===== config.mk =====
export PLATFORM = ihp-sg13g2
export DESIGN_NAME = l2_burst_miss_fsm
export DESIGN_NICKNAME = d
export VERILOG_FILES = /design/src/rtl/l2_burst_miss_fsm.sv
export SDC_FILE = /design/constraint.sdc
export NUM_CORES = 1
export LEC_CHECK = 0
export BUFFER_PORTS_ARGS = -buffer_cell sg13g2_buf_4
export CAP_MARGIN = 20
export CORE_MARGIN = 20
export CORE_UTILIZATION = 30
export CTS_BUF_LIST = sg13g2_buf_8
export DETAILED_ROUTE_END_ITERATION = 12
export PLACE_DENSITY = 0.55
export SYNTH_ARGS = -nofsm -noshare
export SYNTH_HDL_FRONTEND = slang
export SYNTH_SLANG_ARGS = --single-unit

===== constraint.sdc =====
create_clock -name clock -period 2.5 [get_ports clock]
set_input_delay 0.125 -clock clock [delete_from_list [all_inputs] [get_ports clock]]
set_output_delay 0.125 -clock clock [all_outputs]
set_load 0.005 [all_outputs]

===== src/rtl/l2_burst_miss_fsm.sv =====
// Burst miss controller between L1 and L2: optional beat-by-beat write-back of the
// dirty victim, beat-by-beat refill, completion pulse. Optional macro: L2_TIMEOUT_EN.
module l2_burst_miss_fsm #(
  parameter int ADDR_W  = 32,
  parameter int BEATS   = 4,
  parameter int TIMEOUT = 64
) (
  input  logic                  clock,
  input  logic                  reset,
  input  logic                  miss,
  input  logic                  dirty,
  input  logic                  rw_prev,
  input  logic [ADDR_W-1:0]     miss_addr,
  input  logic [ADDR_W-1:0]     victim_addr,
  input  logic                  l2_stall,
  input  logic                  l2_done,
  output logic                  l2_valid,
  output logic                  l2_rw,
  output logic [ADDR_W-1:0]     l2_addr,
  output logic                  buf_rd_valid,
  output logic                  buf_we,
  output logic [((BEATS > 1) ? $clog2(BEATS) : 1)-1:0] buf_beat,
  output logic                  busy,
  output logic                  stall_out,
  output logic                  stall_out_d,
  output logic                  fill_rw,
  output logic                  timeout_err
);

  localparam int BW  = $clog2(BEATS);
  localparam int BFW = (BW < 1) ? 1 : BW;
  localparam logic [ADDR_W-1:0] LINE_MASK = ~((ADDR_W'(1) << BW) - ADDR_W'(1));
  localparam logic [BFW-1:0]    LAST_BEAT = BFW'(BEATS - 1);

  if (BEATS < 1 || (BEATS & (BEATS - 1)) != 0) begin : g_bad_beats
    $error("BEATS must be a power of two");
  end
  if (TIMEOUT < 1) begin : g_bad_timeout
    $error("TIMEOUT must be at least 1");
  end

  typedef enum logic [2:0] {
    IDLE, WB_REQ, WB_WAIT, RD_REQ, RD_WAIT, FILL_DONE
  } state_t;

  state_t            state, state_nxt;
  logic [BFW-1:0]    beat, beat_nxt;
  logic [ADDR_W-1:0] victim_line, victim_line_nxt;
  logic [ADDR_W-1:0] miss_line, miss_line_nxt;
  logic              rw_cap, rw_cap_nxt;
  logic              fill_we_nxt;
  logic              tmo_fire;

`ifdef L2_TIMEOUT_EN
  localparam int TW = $clog2(TIMEOUT + 1);
  logic [TW-1:0] tmr;
  logic          in_wait;

  assign in_wait  = (state == WB_WAIT) || (state == RD_WAIT);
  assign tmo_fire = in_wait && !l2_done && (tmr == TW'(TIMEOUT - 1));

  // Timer restarts on every state change, so each WAIT visit gets a full window.
  always_ff @(posedge clock or posedge reset) begin
    if (reset) begin
      tmr         <= '0;
      timeout_err <= 1'b0;
    end else begin
      if (!in_wait || state_nxt != state) tmr <= '0;
      else                                tmr <= tmr + TW'(1);
      if (tmo_fire) timeout_err <= 1'b1;
    end
  end
`else
  assign tmo_fire    = 1'b0;
  assign timeout_err = 1'b0;
`endif

  // NOTE: every variable gets a default before the case so no path leaves it
  // unassigned; otherwise synthesis infers a latch.
  always_comb begin
    state_nxt       = state;
    beat_nxt        = beat;
    victim_line_nxt = victim_line;
    miss_line_nxt   = miss_line;
    rw_cap_nxt      = rw_cap;
    fill_we_nxt     = 1'b0;
    case (state)
      IDLE: begin
        if (miss && !l2_stall) begin
          victim_line_nxt = victim_addr & LINE_MASK;
          miss_line_nxt   = miss_addr & LINE_MASK;
          rw_cap_nxt      = rw_prev;
          beat_nxt        = '0;
          state_nxt       = dirty ? WB_REQ : RD_REQ;
        end
      end
      WB_REQ: begin
        if (!l2_stall) state_nxt = WB_WAIT;
      end
      WB_WAIT: begin
        if (l2_done) begin
          if (beat == LAST_BEAT) begin
            beat_nxt  = '0;
            state_nxt = RD_REQ;
          end else begin
            beat_nxt  = beat + BFW'(1);
            state_nxt = WB_REQ;
          end
        end else if (tmo_fire) begin
          state_nxt = WB_REQ;
        end
      end
      RD_REQ: begin
        if (!l2_stall) state_nxt = RD_WAIT;
      end
      RD_WAIT: begin
        if (l2_done) begin
          fill_we_nxt = 1'b1;
          if (beat == LAST_BEAT) begin
            state_nxt = FILL_DONE;
          end else begin
            beat_nxt  = beat + BFW'(1);
            state_nxt = RD_REQ;
          end
        end else if (tmo_fire) begin
          state_nxt = RD_REQ;
        end
      end
      FILL_DONE: state_nxt = IDLE;
      default:   state_nxt = IDLE;
    endcase
  end

  // NOTE: sequential state uses non-blocking assignments so every register
  // samples pre-edge values regardless of process ordering.
  always_ff @(posedge clock or posedge reset) begin
    if (reset) begin
      state       <= IDLE;
      beat        <= '0;
      victim_line <= '0;
      miss_line   <= '0;
      rw_cap      <= 1'b0;
    end else begin
      state       <= state_nxt;
      beat        <= beat_nxt;
      victim_line <= victim_line_nxt;
      miss_line   <= miss_line_nxt;
      rw_cap      <= rw_cap_nxt;
    end
  end

  // Outputs are decoded from the next state so they line up with state entry.
  // The completion pulse trails the last buffer write by one cycle so the
  // replayed access sees the complete line.
  always_ff @(posedge clock or posedge reset) begin
    if (reset) begin
      l2_valid     <= 1'b0;
      l2_rw        <= 1'b0;
      l2_addr      <= '0;
      buf_rd_valid <= 1'b0;
      buf_we       <= 1'b0;
      buf_beat     <= '0;
      busy         <= 1'b0;
      stall_out    <= 1'b0;
      stall_out_d  <= 1'b0;
      fill_rw      <= 1'b0;
    end else begin
      l2_valid     <= (state_nxt == WB_REQ) || (state_nxt == RD_REQ);
      l2_rw        <= (state_nxt == WB_REQ);
      buf_rd_valid <= (state_nxt == WB_REQ);
      buf_we       <= fill_we_nxt;
      busy         <= (state_nxt != IDLE);
      stall_out    <= (state == FILL_DONE);
      fill_rw      <= (state == FILL_DONE) && rw_cap;
      stall_out_d  <= stall_out;

      case (state_nxt)
        WB_REQ:  l2_addr <= victim_line_nxt | ADDR_W'(beat_nxt);
        RD_REQ:  l2_addr <= miss_line_nxt | ADDR_W'(beat_nxt);
        default: l2_addr <= '0;
      endcase

      // A received beat's index takes priority over the next request's index.
      if (fill_we_nxt)
        buf_beat <= beat;
      else if (state_nxt == WB_REQ || state_nxt == RD_REQ)
        buf_beat <= beat_nxt;
      else
        buf_beat <= '0;
    end
  end

endmodule


==> results of run 1 <==
==> cell families after synthesis <==
group                  Yosys count  share of synthesized area
AND/OR/NAND/NOR                132                     0.1440
flip-flops                     111                     0.6318
multiplexers                    61                     0.1360
buffers and inverters           40                    0.06977
AO/OA/AOI/OAI                   13                    0.01601
XOR/XNOR                         1                   0.001686
other                            1                  0.0008432
==> sequential cells by signal, indices dropped and copies added, names as in the netlist <==
name and count:
buf_we 1, beat 2, stall_out 1, buf_rd_valid 1
l2_valid 1, fill_rw 1, victim_line 32, stall_out_d 1
l2_addr 32, rw_cap 1, busy 1, state 3
miss_line 32, buf_beat 2
==> layout by cell type, fill, tap and decap left out <==
| master | count |
|---|---|
| sg13g2_a21o_1 | 1 |
| sg13g2_a21oi_1 | 3 |
| sg13g2_a221oi_1 | 2 |
| sg13g2_a22oi_1 | 3 |
| sg13g2_and2_1 | 11 |
| sg13g2_and3_1 | 2 |
| sg13g2_and4_1 | 1 |
| sg13g2_buf_1 | 55 |
| sg13g2_buf_2 | 5 |
| sg13g2_buf_4 | 109 |
| sg13g2_buf_8 | 17 |
| sg13g2_dfrbpq_1 | 111 |
| sg13g2_inv_1 | 10 |
| sg13g2_inv_4 | 1 |
| sg13g2_mux2_1 | 26 |
| sg13g2_mux2_2 | 35 |
| sg13g2_nand2_1 | 34 |
| sg13g2_nand2b_1 | 2 |
| sg13g2_nand3_1 | 37 |
| sg13g2_nand4_1 | 34 |
| sg13g2_nor2_1 | 2 |
| sg13g2_nor2_2 | 1 |
| sg13g2_nor2b_1 | 1 |
| sg13g2_nor2b_2 | 1 |
| sg13g2_nor3_1 | 1 |
| sg13g2_nor3_2 | 1 |
| sg13g2_o21ai_1 | 4 |
| sg13g2_or3_1 | 1 |
| sg13g2_or3_2 | 2 |
| sg13g2_or4_1 | 1 |
| sg13g2_tielo | 1 |
| sg13g2_xor2_1 | 1 |
==> critical path: stages, from the launching register on <==
cell,delay (ns)
sg13g2_dfrbpq_1,0.23
sg13g2_buf_1,0.18
sg13g2_a22oi_1,0.11
sg13g2_o21ai_1,0.43
sg13g2_buf_2,0.25
sg13g2_buf_1,0.19
sg13g2_nand4_1,0.15
sg13g2_nand2_1,0.05
==> through the flow <==
stage                     hold slack [ns]  cell area, um2  power [uW]  cells
after floorplan                    0.2003            8608        4733    359
after global placement             0.2022           10090        5114    498
after detailed placement           0.2058           10090        5146    498
after CTS                         0.06092           10500        6076    516
after global routing              0.06125           10500        6323    516
final                             0.08002           10500        5996    516
==> final cells by class <==
type | count | share of cell area
inverters | 10 | 0.005702
multi-input cells | 207 | 0.2440
tie cells | 1 | 0.0006912
clock buffers | 17 | 0.03819
repair buffers | 169 | 0.1930
clock inverters | 1 | 0.0005184
flip-flops and latches | 111 | 0.5179
==> cell usage after synthesis (2+ instances only) <==
library cell and n:
sg13g2_nand2_1 34, sg13g2_a221oi_1 2, sg13g2_mux2_2 35, sg13g2_o21ai_1 4, sg13g2_or3_2 2, sg13g2_nand2b_1 2, sg13g2_buf_8 14, sg13g2_buf_1 5
sg13g2_buf_4 7, sg13g2_nand4_1 34, sg13g2_a21oi_1 3, sg13g2_nand3_1 37, sg13g2_mux2_1 26, sg13g2_inv_1 9, sg13g2_nor2_1 2, sg13g2_and2_1 11
sg13g2_and3_1 2, sg13g2_a22oi_1 3, sg13g2_dfrbpq_1 111, sg13g2_buf_2 3
==> metal layers <==
metal | wire [um] | vias up | global-route usage
Metal4 | 9 | 0 | 0
Metal5 | 0 | - | 0
Metal1 | - | 1663 | -
Metal2 | 8493 | 1447 | 0.1172
Metal3 | 8028 | 5 | 0.09331
==> power by group through the flow <==
stage | clock network (uW) | registers [uW] | logic [uW]
floorplan | 0 | 3520 | 1210
global route | 1000 | 3560 | 1760
global placement | 0 | 3540 | 1570
CTS | 941 | 3530 | 1610
detailed placement | 0 | 3550 | 1590
finish | 910 | 3520 | 1570
==> worst paths after layout <==
path	startpoint	end	slack, ns	cells after the start
min in group asynchronous	reset	l2_addr[1]	0.25	2
min reg2reg	stall_out	stall_out_d	0.21	0
max in group asynchronous	reset	miss_line[15]	1.54	5
max reg2reg	state[2]	l2_addr[17]	0.79	7
max	state[2]	l2_addr[17]	0.79	7
min	rw_prev	rw_cap	0.08	2
==> impl_summary.txt, run 1 <==
----------------------------------------------------
[Run status]
  Run status ... complete, but fails checks
  Violations in the final reports ... fanout limit

[Route]
  First-pass detailed-route iteration total ... 4
  Number of DRC markers after the initial detailed-route iteration ... 106
  Total length of routed wires ... 16.53 mm
  Remaining number of nets flagged by the antenna check after routing ... 0
  Count of unresolved DRC violations after routing ... 0
  Routed vias ... 3,115
  Via-to-Cell Ratio ... 6.037
  Final routed wire length divided by cell count ... 32.04 um

[Die]
  Rows ... 44
  Total Die Area ... 43,840 um2
  Number of top-level design ports ... 114
  Number of tapcells ... 0
  Die extent in x ... 209.4 um
  Starting Density ... 0.3063
  Chip height ... 209.4 um
  Core Area ... 28,100 um2

[Timing]
  Slew headroom ... 0.7927
  Clock Skews ... 0.005478 ns
  Number of max-fanout violations in the final report ... 1
  Final worst-path cycle share ... 0.6856
  Setup repair after global routing missed its margin ... false
  Upper clock frequency limit ... 583.4 MHz
  Number of hold violations in the final report ... 0
  # setup viols final ... 0
  Max-slew violation count ... 0
  Setup TNS ... 0 ns
  Clock period minus final worst setup slack ... 1.714 ns
  Least-Margin Pin Slew ... 0.5198 ns
  Worst setup slack after layout ... 0.7860 ns

[Layout]
  Proportion of layout cells with a drive suffix above 1 ... 0.3333
  Number of antenna diodes ... 0
  Fillers ... 1,739
  Final #Nets ... 588
  Storage element area ... 5438 um2
  Syn-to-layout area delta ... 21.99%
  Final standard cell utilization of the core ... 0.3736
  Area of the multi-input gates ... 2562 um2

[Power and ir drop]
  Maximum VDD drop ... 7.439 mV
  Leakage power summed over all cells ... 1.174 uW
  Fraction of power spent switching nets ... 0.2169
  Reg power frac ... 0.587
  Total net switching power ... 1301 uW
  Combinational group share of total power ... 0.261
  Internal Dissipation ... 4694 uW
  Clock Power Share ... 0.152
  Cell area power density ... 571.1 nW/um2

[Synth]
  Synthesized area per cell ... 23.98 um2
  Most used flip-flop cell after synthesis ... sg13g2_dfrbpq_1
  Post-synth top area share ... 0.6318
  Number of synthesized register bits ... 111
  Count of different cell masters after synthesis ... 33
  Register area share after synthesis ... 0.6318
  Ranking of synthesized cells by area ... sg13g2_dfrbpq_1 63%, sg13g2_mux2_2 8.1%, sg13g2_mux2_1 5.5%
  Post-synthesis instance area ... 8608 um2
  Yosys warns ... 1
  Instance count of the mapped netlist ... 359
  Leading area contributor after synthesis ... sg13g2_dfrbpq_1
  Total nets after synthesis ... 430

[Clock tree]
  Setup fix buffers added after clock tree synthesis ... 0
  Cts-stage hold buffer count ... 0
  Num CTS Buffers ... 17
  Clock sink count ... 111
  TritonCTS clock tree ... built
  Library cell used as clock root buffer ... sg13g2_buf_8
  H-tree lvl count ... 4
  Maximum clock insertion buffer count ... 2
  Resize count post-CTS ... 0
  Clock transition at path regs ... 0.03 ns
  Worst-Skew Late Latency ... 0.24 ns

[Global routing]
  Grt total ovfl ... 0
  Antenna violations before repair ... 0
  Pin count of the biggest net entering global routing ... 17
  Global-route usage over all layers ... 0.05209
  Vias in the first global route ... 3,586
  Global-route wire length before repair ... 25.44 mm

[Placed design]
  Worst slack at placement ... 0.7054 ns
  Post-detailed-placement half-perimeter wirelength ... 12.94 mm
  Port buffer count ... 108
  Routability Congestion ... 0.5541

[Worst setup path]
  Sort of element at the start of the critical path ... flop
  Critical path data required time ... 2.61 ns
  Critical path arrival ... 1.83 ns
  Biggest fanout along the worst timing path ... 8
  Type of the worst setup path ... reg2reg
  Kind of end point of the critical path ... flop

[Worst hold path]
  Class of the most critical hold timing path ... in2reg

[Job]
  Max-cap violation count ... 0

----------------------------------------------------
No activity file was read; power rests on OpenSTA's default activity.
==> run 2, diff against run 1 <==
ABC_AREA = 1   (was not set)
clock period = 1.71 ns   (was 2.5 ns; I/O delays follow)
==> run 2 against run 1 <==
Against the previous run: the flow still finishes with violations (fanout limit); synthesized cell count down 0.84%; area after synthesis fell by 4.5%; sequential share of layout area increased by 0.68 points; sequential power is 46% higher; flip-flop and latch count unchanged; worst setup slack worse by 0.52 ns; final area fell by 1.3%; critical path type unchanged; critical endpoint is now l2_addr[11]; largest power group unchanged.
==> impl_summary.txt, run 2 <==
----------------------------------------------------
[Synth]
  Post-synthesis instance area ... 8223 um2
  Instance count of the mapped netlist ... 356
  Yosys warns ... 1
  Total nets after synthesis ... 427
  Most frequent cell after synthesis ... sg13g2_dfrbpq_1
  Ranking of synthesized cells by area ... sg13g2_dfrbpq_1 66%, sg13g2_mux2_1 13%, sg13g2_nand2_2 8.5%
  Leading area contributor after synthesis ... sg13g2_dfrbpq_1
  Number of synthesized register bits ... 111
  Register area share after synthesis ... 0.6613
  Most used flip-flop cell after synthesis ... sg13g2_dfrbpq_1
  Count of different cell masters after synthesis ... 22
  Post-synth top area share ... 0.6613
  Synthesized area per cell ... 23.10 um2
  Ranking of synthesized cells by instance count ... 111 x sg13g2_dfrbpq_1, 64 x sg13g2_nand2_2, 61 x sg13g2_mux2_1, 57 x sg13g2_nand2_1, 14 x sg13g2_inv_1

[Clock tree]
  H-tree lvl count ... 4
  Library cell used as clock root buffer ... sg13g2_buf_8
  TritonCTS clock tree ... built
  Worst-Skew Late Latency ... 0.23 ns
  Setup fix buffers added after clock tree synthesis ... 0
  Resize count post-CTS ... 0
  Maximum clock insertion buffer count ... 2
  Num CTS Buffers ... 17
  Cts-stage hold buffer count ... 0
  Clock sink count ... 111
  Clock transition at path regs ... 0.03 ns

[Power and ir drop]
  Total net switching power ... 1727 uW
  Clock Power Share ... 0.157
  Combinational group share of total power ... 0.232
  Reg power frac ... 0.611
  Leakage power summed over all cells ... 1.109 uW
  Fraction of power spent switching nets ... 0.2051
  Internal Dissipation ... 6692 uW
  Maximum VDD drop ... 5.974 mV
  Cell area power density ... 812.4 nW/um2

[Route]
  First-pass detailed-route iteration total ... 3
  Routed vias ... 2,814
  Total length of routed wires ... 14.66 mm
  Remaining number of nets flagged by the antenna check after routing ... 0
  Via-to-Cell Ratio ... 5.539
  Count of unresolved DRC violations after routing ... 0
  Number of DRC markers after the initial detailed-route iteration ... 93
  Final routed wire length divided by cell count ... 28.86 um

[Layout]
  Most common cell after layout, fill and taps aside ... sg13g2_dfrbpq_1
  Number of antenna diodes ... 0
  Syn-to-layout area delta ... 26.04%
  Cell area after layout ... 10,360 um2
  Commonest cells after routing, fill and taps aside ... 111 x sg13g2_dfrbpq_1, 109 x sg13g2_buf_4, 64 x sg13g2_nand2_2, 61 x sg13g2_mux2_1, 57 x sg13g2_nand2_1
  Final #Nets ... 580
  Largest regs ... l2_addr x32, miss_line x32, victim_line x32
  Proportion of layout cells with a drive suffix above 1 ... 0.3996
  Final standard cell utilization of the core ... 0.3862

[Placed design]
  Port buffer count ... 108
  Post-detailed-placement half-perimeter wirelength ... 11.53 mm
  Worst slack at placement ... 0.2593 ns
  Routability Congestion ... 0.5302
  Placed standard-cell area ... 9957 um2

[Die]
  Starting Density ... 0.3064
  Number of tapcells ... 0
  Rows ... 43
  Total Die Area ... 42,250 um2
  Core Area ... 26,840 um2
  Chip height ... 205.6 um
  Die extent in x ... 205.6 um
  Number of top-level design ports ... 114

[Timing]
  Max-slew violation count ... 0
  Worst setup slack after layout ... 0.2690 ns
  Final worst-path cycle share ... 0.8427
  Slew headroom ... 0.8998
  Clock Skews ... 0.005059 ns
  Setup repair after global routing missed its margin ... false
  Upper clock frequency limit ... 694.0 MHz
  # setup viols final ... 0
  Least-Margin Pin Slew ... 0.2513 ns
  Number of max-fanout violations in the final report ... 1
  Number of hold violations in the final report ... 0
  Setup TNS ... 0 ns
  Clock period minus final worst setup slack ... 1.441 ns

[Run status]
  Run status ... complete, but fails checks
  Violations in the final reports ... fanout limit

[Global routing]
  Vias in the first global route ... 3,246
  Antenna violations before repair ... 0
  Global-route wire length before repair ... 22.47 mm
  Grt total ovfl ... 0
  Busiest grt layer ... Metal2
  Metal3 GRT Util ... 0.08138
  Global Route Metal4 Usage ... 0
  Routing usage on Metal2 ... 0.1151
  Global-route usage over all layers ... 0.04821
  Pin count of the biggest net entering global routing ... 17

[Worst setup path]
  Critical path arrival ... 1.56 ns
  Sort of element at the start of the critical path ... flop
  CP bufs+invs ... 2
  Slowest CP cell ... sg13g2_buf_1
  Max stage delay on crit path ... 0.23 ns
  Critical path cell sequence ... nor2_2 -> nand2_2 -> nand2_2 -> nand2_1 -> nand3_1 -> nand2_1 -> inv_1 -> buf_1 -> nand2_1 -> nand2_2
  Type of the worst setup path ... reg2reg
  Kind of end point of the critical path ... flop
  Gate family responsible for the most delay along the worst path ... simple AND/OR/NAND/NOR gates
  Critical path data required time ... 1.83 ns
  Biggest fanout along the worst timing path ... 8

[Job]
  Max-cap violation count ... 0

[Worst hold path]
  Class of the most critical hold timing path ... in2reg

----------------------------------------------------
[run 2: worst paths after layout]
check	from	to	slack, ns	cells after the start
worst max-delay path	state[1]	l2_addr[11]	0.27	10
worst min-delay path	rw_prev	rw_cap	0.06	2
worst max register to register	state[1]	l2_addr[11]	0.27	10
worst min register to register	stall_out	stall_out_d	0.21	0
max in group asynchronous	reset	l2_addr[19]	1.07	4
min in group asynchronous	reset	miss_line[26]	0.24	3
[run 2: cells by family after synthesis]
group | synth area share
DFF | 0.6613
buffers and inverters | 0.03155
and+or+nand+nor | 0.1644
other | 0.0008826
muxes | 0.1346
AOI/OAI and AO/OA | 0.007282
[run 2: cell type report]
cell class / instances / area, um2
fillers: 1626 / 16470
flip-flops and latches: 111 / 5438
multi-input cells: 213 / 2518
repair buffers: 149 / 1898
clock buffers: 17 / 401.0
inverters: 16 / 96.16
tie cells: 1 / 7.258
clock inverters: 1 / 5.443
[run 2: power by group through the flow]
stage / logic, uW / registers, uW / clock network [uW]
floorplan: 1310 / 5130 / 0
global placement: 1970 / 5180 / 0
detailed placement: 2000 / 5180 / 0
CTS: 2010 / 5160 / 1360
global route: 2180 / 5210 / 1440
finish: 1960 / 5140 / 1320
[run 2: metal layers]
metal   part of all wire  routed length, um
Metal2              0.54               7908
Metal3              0.46               6747
Metal5                 0                  0
Metal4           0.00041                  6
[run 2: stage by stage]
step                power (uW)  hold slack (ns)  cells
floorplan                 6440           0.2003    356
global placement          7150           0.2134    490
detailed placement        7184           0.2126    490
CTS                       8532          0.03408    508
global route              8833          0.02487    508
finish                    8420          0.05545    508
==> run 3, diff against run 2 <==
ABC_AREA = 0   (was 1)
PLACE_DENSITY = 0.57   (was 0.55)
clock period = 1.22 ns   (was 1.71 ns; I/O delays follow)
==> run 3 against run 2 <==
Against the previous run: the run still ends with fanout limit unresolved; combinational power increased by 110%; worst hold slack got worse by 0.020 ns; flip-flop and latch count unchanged; largest cell class unchanged; routed wire length increased by 13%; final cell count increased by 7.7%; clock skew decreased by 0.0018 ns; non-clock buffer count increased by 51; via count increased by 16%.
==> impl_summary.txt, run 3 (synthesis results as in run 1) <==
----------------------------------------------------
[Timing]
  Final worst-path cycle share ... 0.9550
  Min Hold Slack ... 0.03579 ns
  Number of max-fanout violations in the final report ... 1
  Setup TNS ... 0 ns
  # setup viols final ... 0
  Setup repair after global routing missed its margin ... true
  Least-Margin Pin Slew ... 0.2245 ns
  Worst setup slack after layout ... 0.05489 ns
  Clock period minus final worst setup slack ... 1.165 ns
  Slew headroom ... 0.9105
  Number of hold violations in the final report ... 0
  Upper clock frequency limit ... 858.3 MHz
  Clock Skews ... 0.003303 ns
  Max-slew violation count ... 0

[Global routing]
  Grt total ovfl ... 0
  Global-route usage over all layers ... 0.05170
  Pin count of the biggest net entering global routing ... 17
  Antenna violations before repair ... 0
  Global-route wire length before repair ... 25.47 mm
  Vias in the first global route ... 3,693

[Clock tree]
  Clock transition at path regs ... 0.03 ns
  Maximum clock insertion buffer count ... 2
  TritonCTS clock tree ... built
  Num CTS Buffers ... 17
  Worst-Skew Late Latency ... 0.23 ns
  Clock sink count ... 111
  H-tree lvl count ... 4
  Library cell used as clock root buffer ... sg13g2_buf_8

[Placed design]
  Worst slack at placement ... -0.03858 ns
  Routability Congestion ... 0.5472
  Placed standard-cell area ... 10,550 um2
  Post-detailed-placement half-perimeter wirelength ... 13.14 mm
  Count of placed standard cells including taps ... 519
  Port buffer count ... 108

[Worst setup path]
  CP bufs+invs ... 4
  Type of the worst setup path ... reg2reg
  Slowest CP cell ... sg13g2_dfrbpq_2
  Critical path cell sequence ... buf_2 -> and2_1 -> a22oi_1 -> o21ai_1 -> buf_1 -> buf_1 -> nand4_1 -> buf_1 -> nand3_1
  Kind of end point of the critical path ... flop
  Max stage delay on crit path ... 0.20 ns
  Top cell by count, worst path ... sg13g2_buf_1
  Sort of element at the start of the critical path ... flop
  Gate family responsible for the most delay along the worst path ... buffers and inverters
  Critical path arrival ... 1.27 ns
  Biggest fanout along the worst timing path ... 3
  Critical path data required time ... 1.33 ns

[Die]
  Number of tapcells ... 0
  Total Die Area ... 43,840 um2
  Starting Density ... 0.3063
  Chip height ... 209.4 um
  Number of top-level design ports ... 114
  Die extent in x ... 209.4 um
  Rows ... 44
  Core Area ... 28,100 um2

[Route]
  Metal2 wire length ... 8.239 mm
  Count of unresolved DRC violations after routing ... 0
  Routed wire length on Metal4 ... 62 um
  Metal3 wire len ... 8.295 mm
  Routed vias ... 3,263
  Number of DRC markers after the initial detailed-route iteration ... 58
  Via-to-Cell Ratio ... 5.965
  Total length of routed wires ... 16.61 mm
  Remaining number of nets flagged by the antenna check after routing ... 0
  Final routed wire length divided by cell count ... 30.37 um
  First-pass detailed-route iteration total ... 6

[Power and ir drop]
  Cell area power density ... 1164 nW/um2
  Maximum VDD drop ... 17.26 mV
  Leakage power summed over all cells ... 1.150 uW

[Layout]
  Cell area after layout ... 11,220 um2
  Finished Layout Cells ... 547
  Final #Nets ... 619
  Most common cell after layout, fill and taps aside ... sg13g2_buf_4
  Commonest cells after routing, fill and taps aside ... 121 x sg13g2_buf_4, 109 x sg13g2_dfrbpq_1, 46 x sg13g2_buf_1, 40 x sg13g2_buf_8, 37 x sg13g2_nand3_1
  Largest regs ... l2_addr x32, miss_line x32, victim_line x32
  Number of antenna diodes ... 0
  Proportion of layout cells with a drive suffix above 1 ... 0.3967
  Syn-to-layout area delta ... 30.38%

[Worst hold path]
  Class of the most critical hold timing path ... in2reg

[Run status]
  Violations in the final reports ... fanout limit
  Run status ... complete, but fails checks

[Job]
  Max-cap violation count ... 0

----------------------------------------------------
-- run 3: stage by stage --
step | utilization | total power [uW]
finish | 0.3993 | 13060
global route | 0.3993 | 13710
CTS | 0.3913 | 12940
detailed placement | 0.3753 | 10980
global placement | 0.3753 | 10920
floorplan | - | 9671
-- run 3: final cells by class --
type,instances,area (um2)
Fill cell,1682,16880
Sequential cell,111,5441
Timing Repair Buffer,200,2731
Multi-Input combinational cell,207,2571
Clock buffer,17,401.0
Inverter,10,65.32
Tie cell,1,7.258
Clock inverter,1,5.443
-- run 3: report_power, final --
part	switching, uW	internal [uW]	total (uW)
registers	263	6930	7190
logic	1700	2320	4020
clock network	821	1020	1840
-- run 3: worst register-to-register path: stages, from the launching register on --
cell and delay, ns:
sg13g2_dfrbpq_2 0.20, sg13g2_buf_2 0.10, sg13g2_and2_1 0.09, sg13g2_a22oi_1 0.06
sg13g2_o21ai_1 0.06, sg13g2_buf_1 0.13, sg13g2_buf_1 0.10, sg13g2_nand4_1 0.15
sg13g2_buf_1 0.11, sg13g2_nand3_1 0.05
-- run 3: routing by layer --
metal | global-route usage | share of wire | vias to the layer above
Metal1 | - | - | 1741
Metal2 | 0.1126 | 0.50 | 1502
Metal3 | 0.09548 | 0.50 | 16
Metal4 | 0 | 0.0037 | 4
Metal5 | 0 | 0.0010 | -
-- run 3: final timing paths --
| check | endpoint | slack (ns) | depth (start not counted) | start |
|---|---|---|---|---|
| max in group asynchronous | l2_addr[5] | 0.76 | 4 | reset |
| worst min-delay path | miss_line[16] | 0.04 | 2 | miss_addr[16] |
| worst min register to register | stall_out_d | 0.21 | 0 | stall_out |
| min in group asynchronous | victim_line[18] | 0.13 | 3 | reset |
| worst max-delay path | l2_addr[1] | 0.05 | 9 | state[1] |
| worst max register to register | l2_addr[1] | 0.05 | 9 | state[1] |
-- run 3: repair_timing --
item,4_1_cts,5_1_grt
endpoints found under the hold margin,0,1
setup endpoints to repair,22,34
resized for setup,8,26
setup buffers,2,7
pin swaps,1,13
hold buffers,0,1
